===== src/rtl/hc165_pkg.sv =====
// Shared state encoding and defaults for the 74HC165 chain reader.
package hc165_pkg;

    localparam logic [2:0] ST_IDLE     = 3'd0;
    localparam logic [2:0] ST_LOAD     = 3'd1;
    localparam logic [2:0] ST_SHIFT_LO = 3'd2;
    localparam logic [2:0] ST_SHIFT_HI = 3'd3;
    localparam logic [2:0] ST_DONE     = 3'd4;

    typedef enum logic [2:0] {
        StIdle    = ST_IDLE,
        StLoad    = ST_LOAD,
        StShiftLo = ST_SHIFT_LO,
        StShiftHi = ST_SHIFT_HI,
        StDone    = ST_DONE
    } state_e;

    localparam int unsigned DEFAULT_CLK_DIV = 4;

endpackage


===== src/rtl/hc165_tick_gen.sv =====
// Phase counter: pulses tick_o on the last cycle of every CLK_DIV-cycle phase.
// restart_i forces the count back to 0 so each new phase starts from a clean count.
module hc165_tick_gen
    import hc165_pkg::*;
#(
    parameter int unsigned CLK_DIV = DEFAULT_CLK_DIV
) (
    input  logic clk,
    input  logic reset,
    input  logic restart_i,
    output logic tick_o
);

    localparam int unsigned CW = (CLK_DIV > 1) ? $clog2(CLK_DIV) : 1;

    logic [CW-1:0] cnt_q, cnt_d;

    assign tick_o = (cnt_q == CW'(CLK_DIV - 1));

    always_comb begin
        cnt_d = cnt_q + CW'(1);
        if (restart_i || tick_o) begin
            cnt_d = '0;
        end
    end

    always_ff @(posedge clk or posedge reset) begin
        if (reset) begin
            cnt_q <= '0;
        end else begin
            cnt_q <= cnt_d;
        end
    end

endmodule


===== src/rtl/hc165_reader.sv =====
// Host controller for a 74HC165 daisy chain: load, shift DATA_W bits in, publish word.
// Optional QH/QH-bar consistency check enabled by defining HC165_QHBAR_CHECK_EN.
module hc165_reader
    import hc165_pkg::*;
#(
    parameter int unsigned NUM_DEV = 1,
    parameter int unsigned CLK_DIV = DEFAULT_CLK_DIV,
    localparam int unsigned DATA_W = 8 * NUM_DEV
) (
    input  logic              clk,
    input  logic              reset,
    input  logic              start,
    output logic              busy,
    output logic [DATA_W-1:0] data_out,
    output logic              data_valid,
    output logic              shift_load,
    output logic              sclk,
    output logic              clock_in_hibit,
    input  logic              qh
`ifdef HC165_QHBAR_CHECK_EN
    ,
    input  logic              qh_bar,
    output logic              err
`endif
);

    localparam int unsigned BW = $clog2(DATA_W);
    localparam logic [BW-1:0] LAST_BIT = BW'(DATA_W - 1);

    state_e            state_q;
    logic [BW-1:0]     bit_cnt_q;
    logic [DATA_W-1:0] sr_q;
    logic [DATA_W-1:0] data_q;
    logic              valid_q, busy_q, sl_q, sclk_q, inh_q;
    logic              tick, restart;

    // Restart the phase count on every state change, including the untimed ones.
    always_comb begin
        restart = tick;
        if (state_q == StIdle) begin
            restart = start;
        end else if (state_q == StDone) begin
            restart = 1'b1;
        end
    end

    hc165_tick_gen #(
        .CLK_DIV(CLK_DIV)
    ) u_tick_gen (
        .clk      (clk),
        .reset    (reset),
        .restart_i(restart),
        .tick_o   (tick)
    );

`ifdef HC165_QHBAR_CHECK_EN
    logic err_q;
    assign err = err_q;
`endif

    always_ff @(posedge clk or posedge reset) begin
        if (reset) begin
            state_q   <= StIdle;
            bit_cnt_q <= '0;
            sr_q      <= '0;
            data_q    <= '0;
            valid_q   <= 1'b0;
            busy_q    <= 1'b0;
            sl_q      <= 1'b1;
            sclk_q    <= 1'b0;
            inh_q     <= 1'b1;
`ifdef HC165_QHBAR_CHECK_EN
            err_q     <= 1'b0;
`endif
        end else begin
            valid_q <= 1'b0;
            unique case (state_q)
                StIdle: begin
                    busy_q <= start;
                    if (start) begin
                        state_q   <= StLoad;
                        sl_q      <= 1'b0;
                        bit_cnt_q <= '0;
`ifdef HC165_QHBAR_CHECK_EN
                        err_q     <= 1'b0;
`endif
                    end
                end
                StLoad: begin
                    if (tick) begin
                        state_q <= StShiftLo;
                        sl_q    <= 1'b1;
                        inh_q   <= 1'b0;
                    end
                end
                StShiftLo: begin
                    if (tick) begin
                        sr_q <= {sr_q[DATA_W-2:0], qh};
`ifdef HC165_QHBAR_CHECK_EN
                        if (qh_bar == qh) begin
                            err_q <= 1'b1;
                        end
`endif
                        // No rising edge after the final sample: the chain is left untouched.
                        if (bit_cnt_q == LAST_BIT) begin
                            state_q <= StDone;
                            inh_q   <= 1'b1;
                        end else begin
                            state_q <= StShiftHi;
                            sclk_q  <= 1'b1;
                        end
                    end
                end
                StShiftHi: begin
                    if (tick) begin
                        state_q   <= StShiftLo;
                        sclk_q    <= 1'b0;
                        bit_cnt_q <= bit_cnt_q + BW'(1);
                    end
                end
                StDone: begin
                    state_q <= StIdle;
                    data_q  <= sr_q;
                    valid_q <= 1'b1;
                end
                default: state_q <= StIdle;
            endcase
        end
    end

    assign busy           = busy_q;
    assign data_out       = data_q;
    assign data_valid     = valid_q;
    assign shift_load     = sl_q;
    assign sclk           = sclk_q;
    assign clock_in_hibit = inh_q;

endmodule


===== config.mk =====
export PLATFORM = asap7
export DESIGN_NAME = hc165_reader
export DESIGN_NICKNAME = d
export VERILOG_FILES = /design/src/rtl/hc165_pkg.sv /design/src/rtl/hc165_tick_gen.sv /design/src/rtl/hc165_reader.sv
export SDC_FILE = /design/constraint.sdc
export NUM_CORES = 1
export LEC_CHECK = 0
export CORE_ASPECT_RATIO = 1.5
export CORE_MARGIN = 1
export CORE_UTILIZATION = 66
export CORNER = TC
export DETAILED_ROUTE_END_ITERATION = 16
export DONT_BUFFER_PORTS = 1
export PLACE_DENSITY_LB_ADDON = 0.12
export SETUP_SLACK_MARGIN = 10.0
export SYNTH_ARGS = -nofsm -noshare
export SYNTH_HDL_FRONTEND = slang
export SYNTH_SLANG_ARGS = --single-unit

===== constraint.sdc =====
# times in ps, capacitances in fF
create_clock -name clk -period 430 [get_ports clk]
set_clock_uncertainty 10 [all_clocks]
set_input_delay 0 -clock clk [delete_from_list [all_inputs] [get_ports clk]]
set_output_delay 0 -clock clk [all_outputs]
set_load 1 [all_outputs]

Word-level counts from Yosys, hierarchy flattened --
Index checks and enable logic that the tools add are counted.
Word-level totals: bits in registers 29, input port bits 4, output and inout port bits 13, word-level logic and storage cells 60
Operators by class: add/sub/neg operators 2, equal/unequal tests 13, multiplexer cells 22, reductions and logical operators 13
Operators with widths (number):
- $mux 3 | 6
- $ne 2x2->1 const B | 6
- $mux 1 | 10
- $pmux 3 s3 | 1
- $reduce_and 3->1 | 3
- $reduce_and 4->1 | 2
- $reduce_bool 2->1 | 4
- $eq 3x2->1 const B | 2
- $eq 3x3->1 const B | 2
- $pmux 1 s2 | 3
- $pmux 3 s2 | 1
- $add 3x1->3 const B | 1
- $eq 3x1->1 const B | 1
- $logic_not 3->1 | 1
- $add 2x1->2 const B | 1
- $eq 2x2->1 const B | 1
- $mux 2 | 1
- $ne 2x1->1 const B | 1
- $reduce_and 2->1 | 1
- $reduce_or 2->1 | 1
- $logic_or 1x1->1 | 1

Depth between registers and ports, before layout --
Gate-level depths: netlist of run 1.
depth in word-level cells 5, gate-level depth with buffers 6, depth with buffers taken out 4

Hierarchy --
Synthesis of run 1 repeated with hierarchy kept, for this count alone.
Second synthesis, totals: cells, all modules 139, area total of the unflattened synthesis 21.578 µm²
By module, submodules not included:
- hc165_reader | times used 1, cells an instance 130, area an instance 20.193 µm², seq. area each 10.235 µm²
- hc165_tick_gen | times used 1, cells an instance 9, area an instance 1.385 µm², seq. area each 0.758 µm²

Worst setup path before layout of run 1 --
OpenSTA, ideal clock, no wires.
path kind register to register, start point register u_tick_gen.cnt_q[0], end point register inh_q, in the netlist clock_in_hibit, setup time 18.5 ps, arrival time 206.6 ps, required time 401.5 ps, slack 194.8 ps, cell stages (with the launch flop) 6, path buffers 1, clock period less this slack 235.2 ps, path through DFFASRHQNx1 > OR2x2 > OR4x1 > BUFx6f > NOR2x2 > OR2x6
On the way: longest elaborated chain between the ends 3, elaborated cells on any way between the ends 4, those cells by class 3 x eq/ne; 1 x reduce/logical
RTL lines:
- start, declared | RTL line hc165_tick_gen.sv:16 | logic [CW-1:0] cnt_q, cnt_d;
- start signal, assigned | RTL line hc165_tick_gen.sv:31 | cnt_q <= cnt_d;
- $eq 2x2->1 * | RTL line hc165_tick_gen.sv:18 | assign tick_o = (cnt_q == CW'(CLK_DIV - 1));
- $ne 2x2->1 (no source line)
- $reduce_and 4->1 (no source line) *
- end signal, assigned | RTL line hc165_reader.sv:71 | inh_q <= 1'b1;
- end signal, assigned | RTL line hc165_reader.sv:93 | inh_q <= 1'b0;
- end signal, assigned | RTL line hc165_reader.sv:107 | inh_q <= 1'b1;
- end, declared | RTL line hc165_reader.sv:34 | logic valid_q, busy_q, sl_q, sclk_q, inh_q;
Every way passes the cells marked *; elsewhere a longest branch is shown, timed or not. A chain may end at the register's enable or synchronous reset.

Worst setup path after layout of run 1 --
start point register state_q[0], end point register sr_q[0]
On the way: longest elaborated chain between the ends 2
RTL lines:
- start, declared | RTL line hc165_reader.sv:30 | state_e state_q;
- start signal, assigned | RTL line hc165_reader.sv:63 | state_q <= StIdle;
- start signal, assigned | RTL line hc165_reader.sv:81 | state_q <= StLoad;
- start signal, assigned | RTL line hc165_reader.sv:91 | state_q <= StShiftLo;
- $eq 3x2->1 | RTL line hc165_reader.sv:77 | unique case (state_q)
- $reduce_and 2->1 (no source line)
- end signal, assigned | RTL line hc165_reader.sv:98 | sr_q <= {sr_q[DATA_W-2:0], qh};
- end, declared | RTL line hc165_reader.sv:32 | logic [DATA_W-1:0] sr_q;
Every way passes these cells.

==> reports/qor.csv, run 1 <==
metric,value,unit
syn_inst,130,
ys_seq_area_share,53.9,%
clk_transition_reported_paths,27,ps
yosys.area.top_type,DFFASRHQNx1,
min_from,start,
syn_area,20.4,um^2
synth-xor-area-share,0.787,%
floorplan.rows,24,
drive_gt1_share,27.7,%
die_w,6.54,um
drt_wl_total,327,um
dieArea,57.6,um^2
crit_fanout,11,
die_h,8.81,um
ant_nets,0,
fin_util,82.3,%
synth_top_area_share,53.9,%
status,finished clean,
max_freq,3160,MHz
grt_use_total,7.74,%
reg2regPathDepth,5,
clockBufferDepth,2,
post-route-period-util,73.7,%
hold_ws,2.92,ps
power_density,11400,nW/um^2
remaining_drc_errors,0,
synth_warnings,1,
hold_depth,5,
period_minus_slack,317,ps
min_to,busy$_DFFE_PP0P_,
cts_root_buf,BUFx2,
cts_resized,0,
maxCapViolCount,0,
synth-seq-cells,29,
power,273,uW
portBuffers,0,
synth_compound_area_share,16.8,%
synth_fa_ha_area_share,0,%
ioPinCount,17,
dp_hpwl,224,um
gp_congestion,0.504,
peakVddDrop,3210,uV
slew_violations,0,
dpl-instance-area,22.4,um^2
grt_max_degree,30,
syn_area_per_cell,0.157,um^2
worst_pin_slew,127,ps
stdcell_area,23.9,um^2
slew-limit-headroom,60.2,%
overflow,0,
reg2reg_slack,113,ps
cp.required,453,ps
antenna_cells,0,
drtIter0Drc,46,
start_util,70.2,%
hold_path.class,in -> reg,
routed_via_density,5.95,
synth_comb_area_leader,simple AND/OR/NAND/NOR gates,
hold_violations,0,
syn2layout_area_growth,17.3,%
tns,0,ps
synthTopCellsByArea,"DFFASRHQNx1 54%, AOI21x1 6.9%, OA21x2 5.5%",
crit_type,reg -> reg,
first_pass_iters,2,
worstPathArrival,340,ps
htree_levels,2,
cts_tree,done,
via_count,1314,
coreArea,29.0,um^2
grt_pass1_wl,560,um
synth-simple-area-share,20.7,%
rr_endpoint,sr_q[0]$_DFFE_PP0P_,
cts_buffers,5,
r2r-start,state_q[0]$_DFFE_PP0P_,
p_leak,0.0157,uW
worstSetupEndpointType,register,
clkSinkCount,29,
setup_violations,0,
n_fill_cell,127,
start_kind,register,
clk_latency,49,ps
grt_pass1_vias,1252,
rsz0062_at_grt,false,
nets,177,
synth_cell_types,26,
wire_per_inst,1.48,um
cells in the mapped netlist, drive strengths merged:
cell and instances:
NOR2 5, TIEHI 1, AND4 2, AND5 1, NAND2 12, NAND3 1, OAI22 1, OAI21 2
OR2 2, INV 19, OA21 11, BUF 5, AND3 5, XOR2 1, AOI21 12, DFFASRHQN 29
AND2 9, OA22 1, OR3 4, OA211 1, OR4 3, AO21 3
where the power goes:
part / total, uW / switching, uW / internal, uW
registers: 131 / 30.6 / 100
logic: 95.3 / 46.0 / 49.3
clock network: 46.6 / 24.8 / 21.8
critical path, stage by stage, from the launching register on:
cell	delay (ps)
DFFASRHQNx1	101
INVx1	38
OR4x1	82
NAND2x1	25
OA21x2	24
BUFx2	18
sequential cells by signal, summed over array words and instances, names as in the netlist:
signal and cells:
bit_cnt_q 3, busy 1, clock_in_hibit 1, data_out 8, data_valid 1, sclk 1
shift_load 1, sr_q 8, state_q 3, u_tick_gen.cnt_q 2
worst max-delay path by stage:
stage	startpoint	endpoint	slack (ps)
6_report	state_q[0]$_DFFE_PP0P_	sr_q[0]$_DFFE_PP0P_	113
5_1_grt	state_q[0]$_DFFE_PP0P_	sr_q[0]$_DFFE_PP0P_	106
4_1_cts	state_q[0]$_DFFE_PP0P_	sr_q[0]$_DFFE_PP0P_	116
3_5_place_dp	state_q[0]$_DFFE_PP0P_	sr_q[0]$_DFFE_PP0P_	137
3_3_place_gp	state_q[0]$_DFFE_PP0P_	sr_q[0]$_DFFE_PP0P_	142
2_1_floorplan	u_tick_gen.cnt_q[0]$_DFF_PP0_	clock_in_hibit$_DFFE_PP1P_	195
cells by family after synthesis:
| logic type | count (synthesis) |
|---|---|
| other | 1 |
| AOI/OAI and AO/OA | 31 |
| DFF | 29 |
| xor gates and xnor gates | 1 |
| and+or+nand+nor | 44 |
| buffers and inverters | 24 |
through the flow:
stage / worst slack (ps) / instances
floorplan: 195 / 158
global placement: 142 / 202
detailed placement: 137 / 202
CTS: 116 / 221
global route: 106 / 221
finish: 113 / 221
layout make-up:
| class | count | area (um^2) | share of cell area, % |
|---|---|---|---|
| timing repair buffer | 13 | 0.962 | 4.02 |
| inverter | 19 | 0.860 | 3.60 |
| clock buffer | 7 | 0.612 | 2.56 |
| multi-input combinational | 76 | 7.81 | 32.7 |
| sequential | 29 | 11.0 | 46.0 |
| tap | 48 | 1.40 | 5.85 |
| tie | 29 | 1.27 | 5.30 |
metal layers:
layer / share of wire, % / GRT usage [%] / up-vias / wire (um)
M5: 5.2 / 3.52 / 0 / 17
M1: - / - / 477 / -
M6: 0 / 0 / 0 / 0
M3: 57 / 17.3 / 82 / 188
M2: 29 / 13.8 / 735 / 94
M4: 8.3 / 2.68 / 20 / 27
M7: 0 / 0 / - / 0
cells in the final DEF (no fill, tap or decap), types with 2 or more instances in the layout:
master	n
DFFASRHQNx1	29
TIEHIx1	29
INVx1	18
BUFx2	18
AOI21x1	12
NAND2x1	12
OA21x2	11
AND2x2	9
AND3x1	5
OR3x1	4
OR4x1	3
NOR2x1	3
AO21x1	3
AND4x1	2
OAI21x1	2
NOR2x2	2
repair_timing:
action | CTS | global route
hold endpoints to repair | 38 | 0
hold buffers | 12 | 0
setup buffers | 0 | 0
(Power assumes the default switching activity.)
==> run 2, diff against run 1 <==
CORE_UTILIZATION = 61   (was 66)
clock period = 300 ps   (was 430 ps; I/O delays follow)
==> run 2 against run 1 <==
- cell count rose by 6.3%
- worst hold slack improved by 7.4 ps
- sequential share of layout area fell by 2.3 points
- die area rose by 6.0%
- flip-flop and latch count did not move
- register-to-register slack got worse by 81 ps
- global-route usage rose by 0.32 points
- critical endpoint is now bit_cnt_q[1]$_DFFE_PP0P_
- critical path depth rose by 1
- final area rose by 5.3%
==> reports/qor.csv, run 2 (synthesized netlist as in run 1, its figures left out) <==
metric,value,unit
crit_start,state_q[0]$_DFFE_PP0P_,
grt_use_total,8.06,%
drt-m2-wl,97,um
min_from,qh,
drt_wl_total,362,um
drive_gt1_share,32.4,%
cp_cell_sequence,BUFx3 > OR4x1 > AOI21x1 > AND3x1 > OA21x2 > BUFx2,
final_cell_mix,"29 x DFFASRHQNx1, 29 x TIEHIx1, 21 x BUFx2",
worstSetupEndpointType,register,
tns,0,ps
overflow,0,
power,430,uW
post-route-period-util,89.4,%
worst_pin_slew,73.5,ps
slew-limit-headroom,77.0,%
slew_violations,0,
maxCapViolCount,0,
status,finished clean,
antenna_cells,0,
ant_nets,0,
ioPinCount,17,
n_fill_cell,147,
clk_transition_reported_paths,27,ps
worstPathArrival,292,ps
rsz0062_at_grt,false,
cpMaxStageDelayCell,DFFASRHQNx1,
cts_buffers,5,
grt_pass1_vias,1275,
nets,188,
start_util,65.0,%
dp_hpwl,265,um
clockBufferDepth,2,
floorplan.rows,25,
drtIter0Drc,21,
cts_root_buf,BUFx2,
max_freq,3730,MHz
power_density,17100,nW/um^2
wire_per_inst,1.54,um
clk_latency,50,ps
period_minus_slack,268,ps
cp.required,324,ps
htree_levels,2,
wl_m4,28,um
gp_congestion,0.492,
first_pass_iters,4,
dieArea,61.0,um^2
cts_tree,done,
clkSinkCount,29,
cp_num_buf_inv,2,
m3_length,223,um
hold_violations,0,
worst_path_dominant_cell_family,simple AND/OR/NAND/NOR gates,
start_kind,register,
cts_resized,0,
peakVddDrop,5950,uV
coreArea,31.3,um^2
routed_via_density,5.52,
p_leak,0.0174,uW
via_count,1298,
grt_max_degree,18,
portBuffers,0,
crit_type,reg -> reg,
die_w,6.72,um
crit_fanout,10,
max_stage_delay,66,ps
setup_violations,0,
grt_pass1_wl,586,um
r2r-start,state_q[0]$_DFFE_PP0P_,
hold_path.class,in -> reg,
syn2layout_area_growth,23.5,%
remaining_drc_errors,0,
die_h,9.08,um
run 2: report_power, final:
part	switching (uW)	leakage [uW]	total, uW	internal [uW]
Sequential	30.5	0.00492	174	143
Combinational	83.1	0.0114	165	81.7
Clock	38.5	0.00113	91.3	52.9
Total	152	0.0174	430	278
run 2: final timing paths:
| path | end | slack (ps) | cells past startpoint |
|---|---|---|---|
| setup / recovery | bit_cnt_q[1]$_DFFE_PP0P_ | 32 | 6 |
| hold / removal | sr_q[0]$_DFFE_PP0P_ | 10 | 5 |
| setup reg to reg | bit_cnt_q[1]$_DFFE_PP0P_ | 32 | 6 |
| hold reg to reg | shift_load$_DFFE_PP1P_ | 47 | 1 |
| max in group asynchronous | shift_load$_DFFE_PP1P_ | 212 | 7 |
| min in group asynchronous | data_out[7]$_DFFE_PP0P_ | 15 | 6 |
run 2: what timing repair did:
item	4_1_cts	5_1_grt
setup endpoints to repair	0	0
setup buffers	0	0
hold buffers	15	1
endpoints found under the hold margin	38	1
run 2: layout make-up:
class | instances | area [um^2] | share of cell area (%)
flip-flops and latches | 29 | 11.0 | 43.7
multi-input cells | 76 | 7.81 | 31.0
tie cells | 29 | 1.27 | 5.04
clock buffers | 8 | 0.919 | 3.65
well taps | 50 | 1.46 | 5.79
inverters | 19 | 0.860 | 3.42
repair buffers | 24 | 1.87 | 7.41
run 2: through the flow:
stage	setup slack (ps)	util [%]	instances	area (um^2)	hold slack [ps]
2_1_floorplan	64.8	-	158	21.6	0.329
3_3_place_gp	62.4	73.7	211	23.1	-0.538
3_5_place_dp	57.5	73.7	211	23.1	-0.308
4_1_cts	34.4	80.1	234	25.1	1.03
5_1_grt	27.1	80.3	235	25.2	7.96
6_report	31.7	80.3	235	25.2	10.4
run 2: routing by layer:
layer	global-route usage (%)	vias to the layer above	part of all wire, %
M1	-	500	-
M2	12.4	700	27
M3	20.0	75	62
M4	3.01	23	7.7
M5	3.06	0	3.3
M6	0	0	0
M7	0	-	0
run 2: worst register-to-register path, stage by stage (launching register included):
cell and delay [ps]:
DFFASRHQNx1 66, BUFx3 35, OR4x1 42, AOI21x1 30
AND3x1 31, OA21x2 22, BUFx2 18
==> run 3, diff against run 2 <==
ABC_AREA = 1   (was default)
CORE_UTILIZATION = 62   (was 61)
==> run 3 against run 2 <==
- core utilization fell by 0.77 points
- maximum frequency fell by 4.3%
- global-route usage fell by 0.79 points
- via count rose by 6.8%
- register-to-register slack got worse by 12 ps
- worst hold slack got worse by 0.42 ps
- clock power fell by 5.4%
- largest cell class unchanged
==> reports/qor.csv, run 3 <==
metric,value,unit
reg2regPathDepth,6,
max_freq,3570,MHz
clkSinkCount,29,
hold_depth,6,
dpl.cell_count,232,
syn_area,22.0,um^2
p_leak,0.0168,uW
cts_buffers,5,
min_from,start,
hold_ws,9.93,ps
synth.most_common_cell,DFFASRHQNx1,
gp_congestion,0.502,
yosys.area.top_type,DFFASRHQNx1,
wire_per_inst,1.33,um
crit_fanout,8,
min_to,state_q[1]$_DFFE_PP0P_,
syn_inst,152,
rr_endpoint,sr_q[0]$_DFFE_PP0P_,
clockBufferDepth,2,
start_util,65.3,%
ant_nets,0,
peakVddDrop,5760,uV
ioPinCount,17,
floorplan.rows,26,
cts_root_buf,BUFx2,
hold_path.class,in -> reg,
power,473,uW
antenna_cells,0,
first_pass_iters,2,
synth_warnings,1,
status,finished clean,
tns,0,ps
syn_area_per_cell,0.145,um^2
synth_cell_types,23,
synth_top_area_share,49.9,%
maxCapViolCount,0,
dp_hpwl,252,um
power_density,17600,nW/um^2
grt_pass1_vias,1368,
slew-limit-headroom,68.6,%
cp_cell_sequence,INVx2 > AND3x1 > BUFx3 > AND2x2 > AO21x1 > BUFx2,
drive_gt1_share,24.9,%
cts_tree,done,
nets,208,
die_h,9.30,um
grt_use_total,7.27,%
routed_via_density,5.39,
final_cell_mix,"29 x DFFASRHQNx1, 29 x TIEHIx1, 24 x INVx1",
cp.depth,6,
crit_type,reg -> reg,
n_fill_cell,169,
worst_pin_slew,100,ps
period_minus_slack,280,ps
overflow,0,
remaining_drc_errors,0,
via_count,1386,
clk_transition_reported_paths,28,ps
post-cts-setup-buffers,0,
worstSetupEndpointType,register,
hold_violations,0,
post-route-period-util,93.4,%
synth-seq-cells,29,
drtIter0Drc,21,
cpMaxStageDelayCell,DFFASRHQNx1,
start_kind,register,
synth_ff_type,DFFASRHQNx1,
cts_hold_buf,17,
clk_latency,50,ps
portBuffers,0,
cts_resized,0,
slew_violations,0,
drt_wl_total,341,um
grt_pass1_wl,599,um
yosys-top-cells-count,"29 x DFFASRHQNx1, 24 x INVx1, 22 x NOR2x1",
worstPathArrival,303,ps
reg2reg_slack,20,ps
r2r-start,state_q[1]$_DFFE_PP0P_,
coreArea,33.7,um^2
die_w,6.87,um
dieArea,63.9,um^2
htree_levels,2,
fin_cells,257,
syn2layout_area_growth,21.8,%
max_stage_delay,83,ps
grt_max_degree,17,
cp_num_buf_inv,3,
rsz0062_at_grt,false,
synthTopCellsByArea,"DFFASRHQNx1 50%, NOR2x1 8.7%, INVx1 4.8%",
setup_violations,0,
ys_seq_area_share,49.9,%
postSynth.asyncResetShare,100,%
worst_path_dominant_cell_family,flip-flops,
cp.required,323,ps
[run 3: cell types whose count changed after synthesis, sizes merged, moves of 5 or more]
cell | before | now
NOR2 | 5 | 25
AO21 | 3 | 11
INV | 19 | 27
AND2 | 9 | 2
AND3 | 5 | 11
AOI21 | 12 | 7
[run 3: layer usage]
metal	routed length [um]	global-route usage, %	vias to the layer above
M1	-	-	548
M2	108	12.5	753
M3	194	17.1	67
M4	23	2.41	18
M5	15	3.09	0
M6	0	0	0
M7	0	0	-
[run 3: tightest hold or removal path, stage by stage]
cell and delay (ps):
BUFx2 13, BUFx2 18, BUFx2 20, NOR3x1 15
OAI21x1 14, OAI21x1 7
[run 3: how the worst max path moves through the flow]
stage / start / end / slack [ps]
2_1_floorplan: state_q[2]$_DFFE_PP0P_ / bit_cnt_q[0]$_DFFE_PP0P_ / 65
3_3_place_gp: state_q[2]$_DFFE_PP0P_ / sclk$_DFFE_PP0P_ / 47
3_5_place_dp: state_q[1]$_DFFE_PP0P_ / state_q[0]$_DFFE_PP0P_ / 38
4_1_cts: state_q[1]$_DFFE_PP0P_ / sr_q[0]$_DFFE_PP0P_ / 24
5_1_grt: state_q[1]$_DFFE_PP0P_ / sr_q[0]$_DFFE_PP0P_ / 14
6_report: state_q[1]$_DFFE_PP0P_ / sr_q[0]$_DFFE_PP0P_ / 20
[run 3: layout make-up]
class	count	area (um^2)	share of cell area, %
clock buffer	8	0.846	3.15
inverter	27	1.28	4.78
multi-input combinational	91	9.35	34.8
sequential	29	11.0	41.0
tap	52	1.52	5.65
tie	29	1.27	4.73
timing repair buffer	21	1.59	5.92
[run 3: power by group]
group / leakage [uW] / switching, uW / internal [uW] / total [uW]
registers: 0.00474 / 38.8 / 145 / 184
clock network: 0.00102 / 38.5 / 47.9 / 86.4
logic: 0.0111 / 117 / 85.5 / 203
[run 3: per-stage QoR]
step,utilization (%),instance area [um^2],worst slack (ps)
finish,79.6,26.8,19.7
global route,79.6,26.8,14.3
CTS,79.6,26.8,23.9
detailed placement,73.4,24.8,38.4
global placement,73.4,24.8,46.9
floorplan,-,23.3,65.2
[run 3: cells by family after synthesis]
family	after synthesis	synth area share, %
buffers and inverters	31	7.54
XOR/XNOR	1	0.728
AND/OR/NAND/NOR	59	27.1
AO/OA/AOI/OAI	31	14.6
flip-flops	29	49.9
other	1	0.198
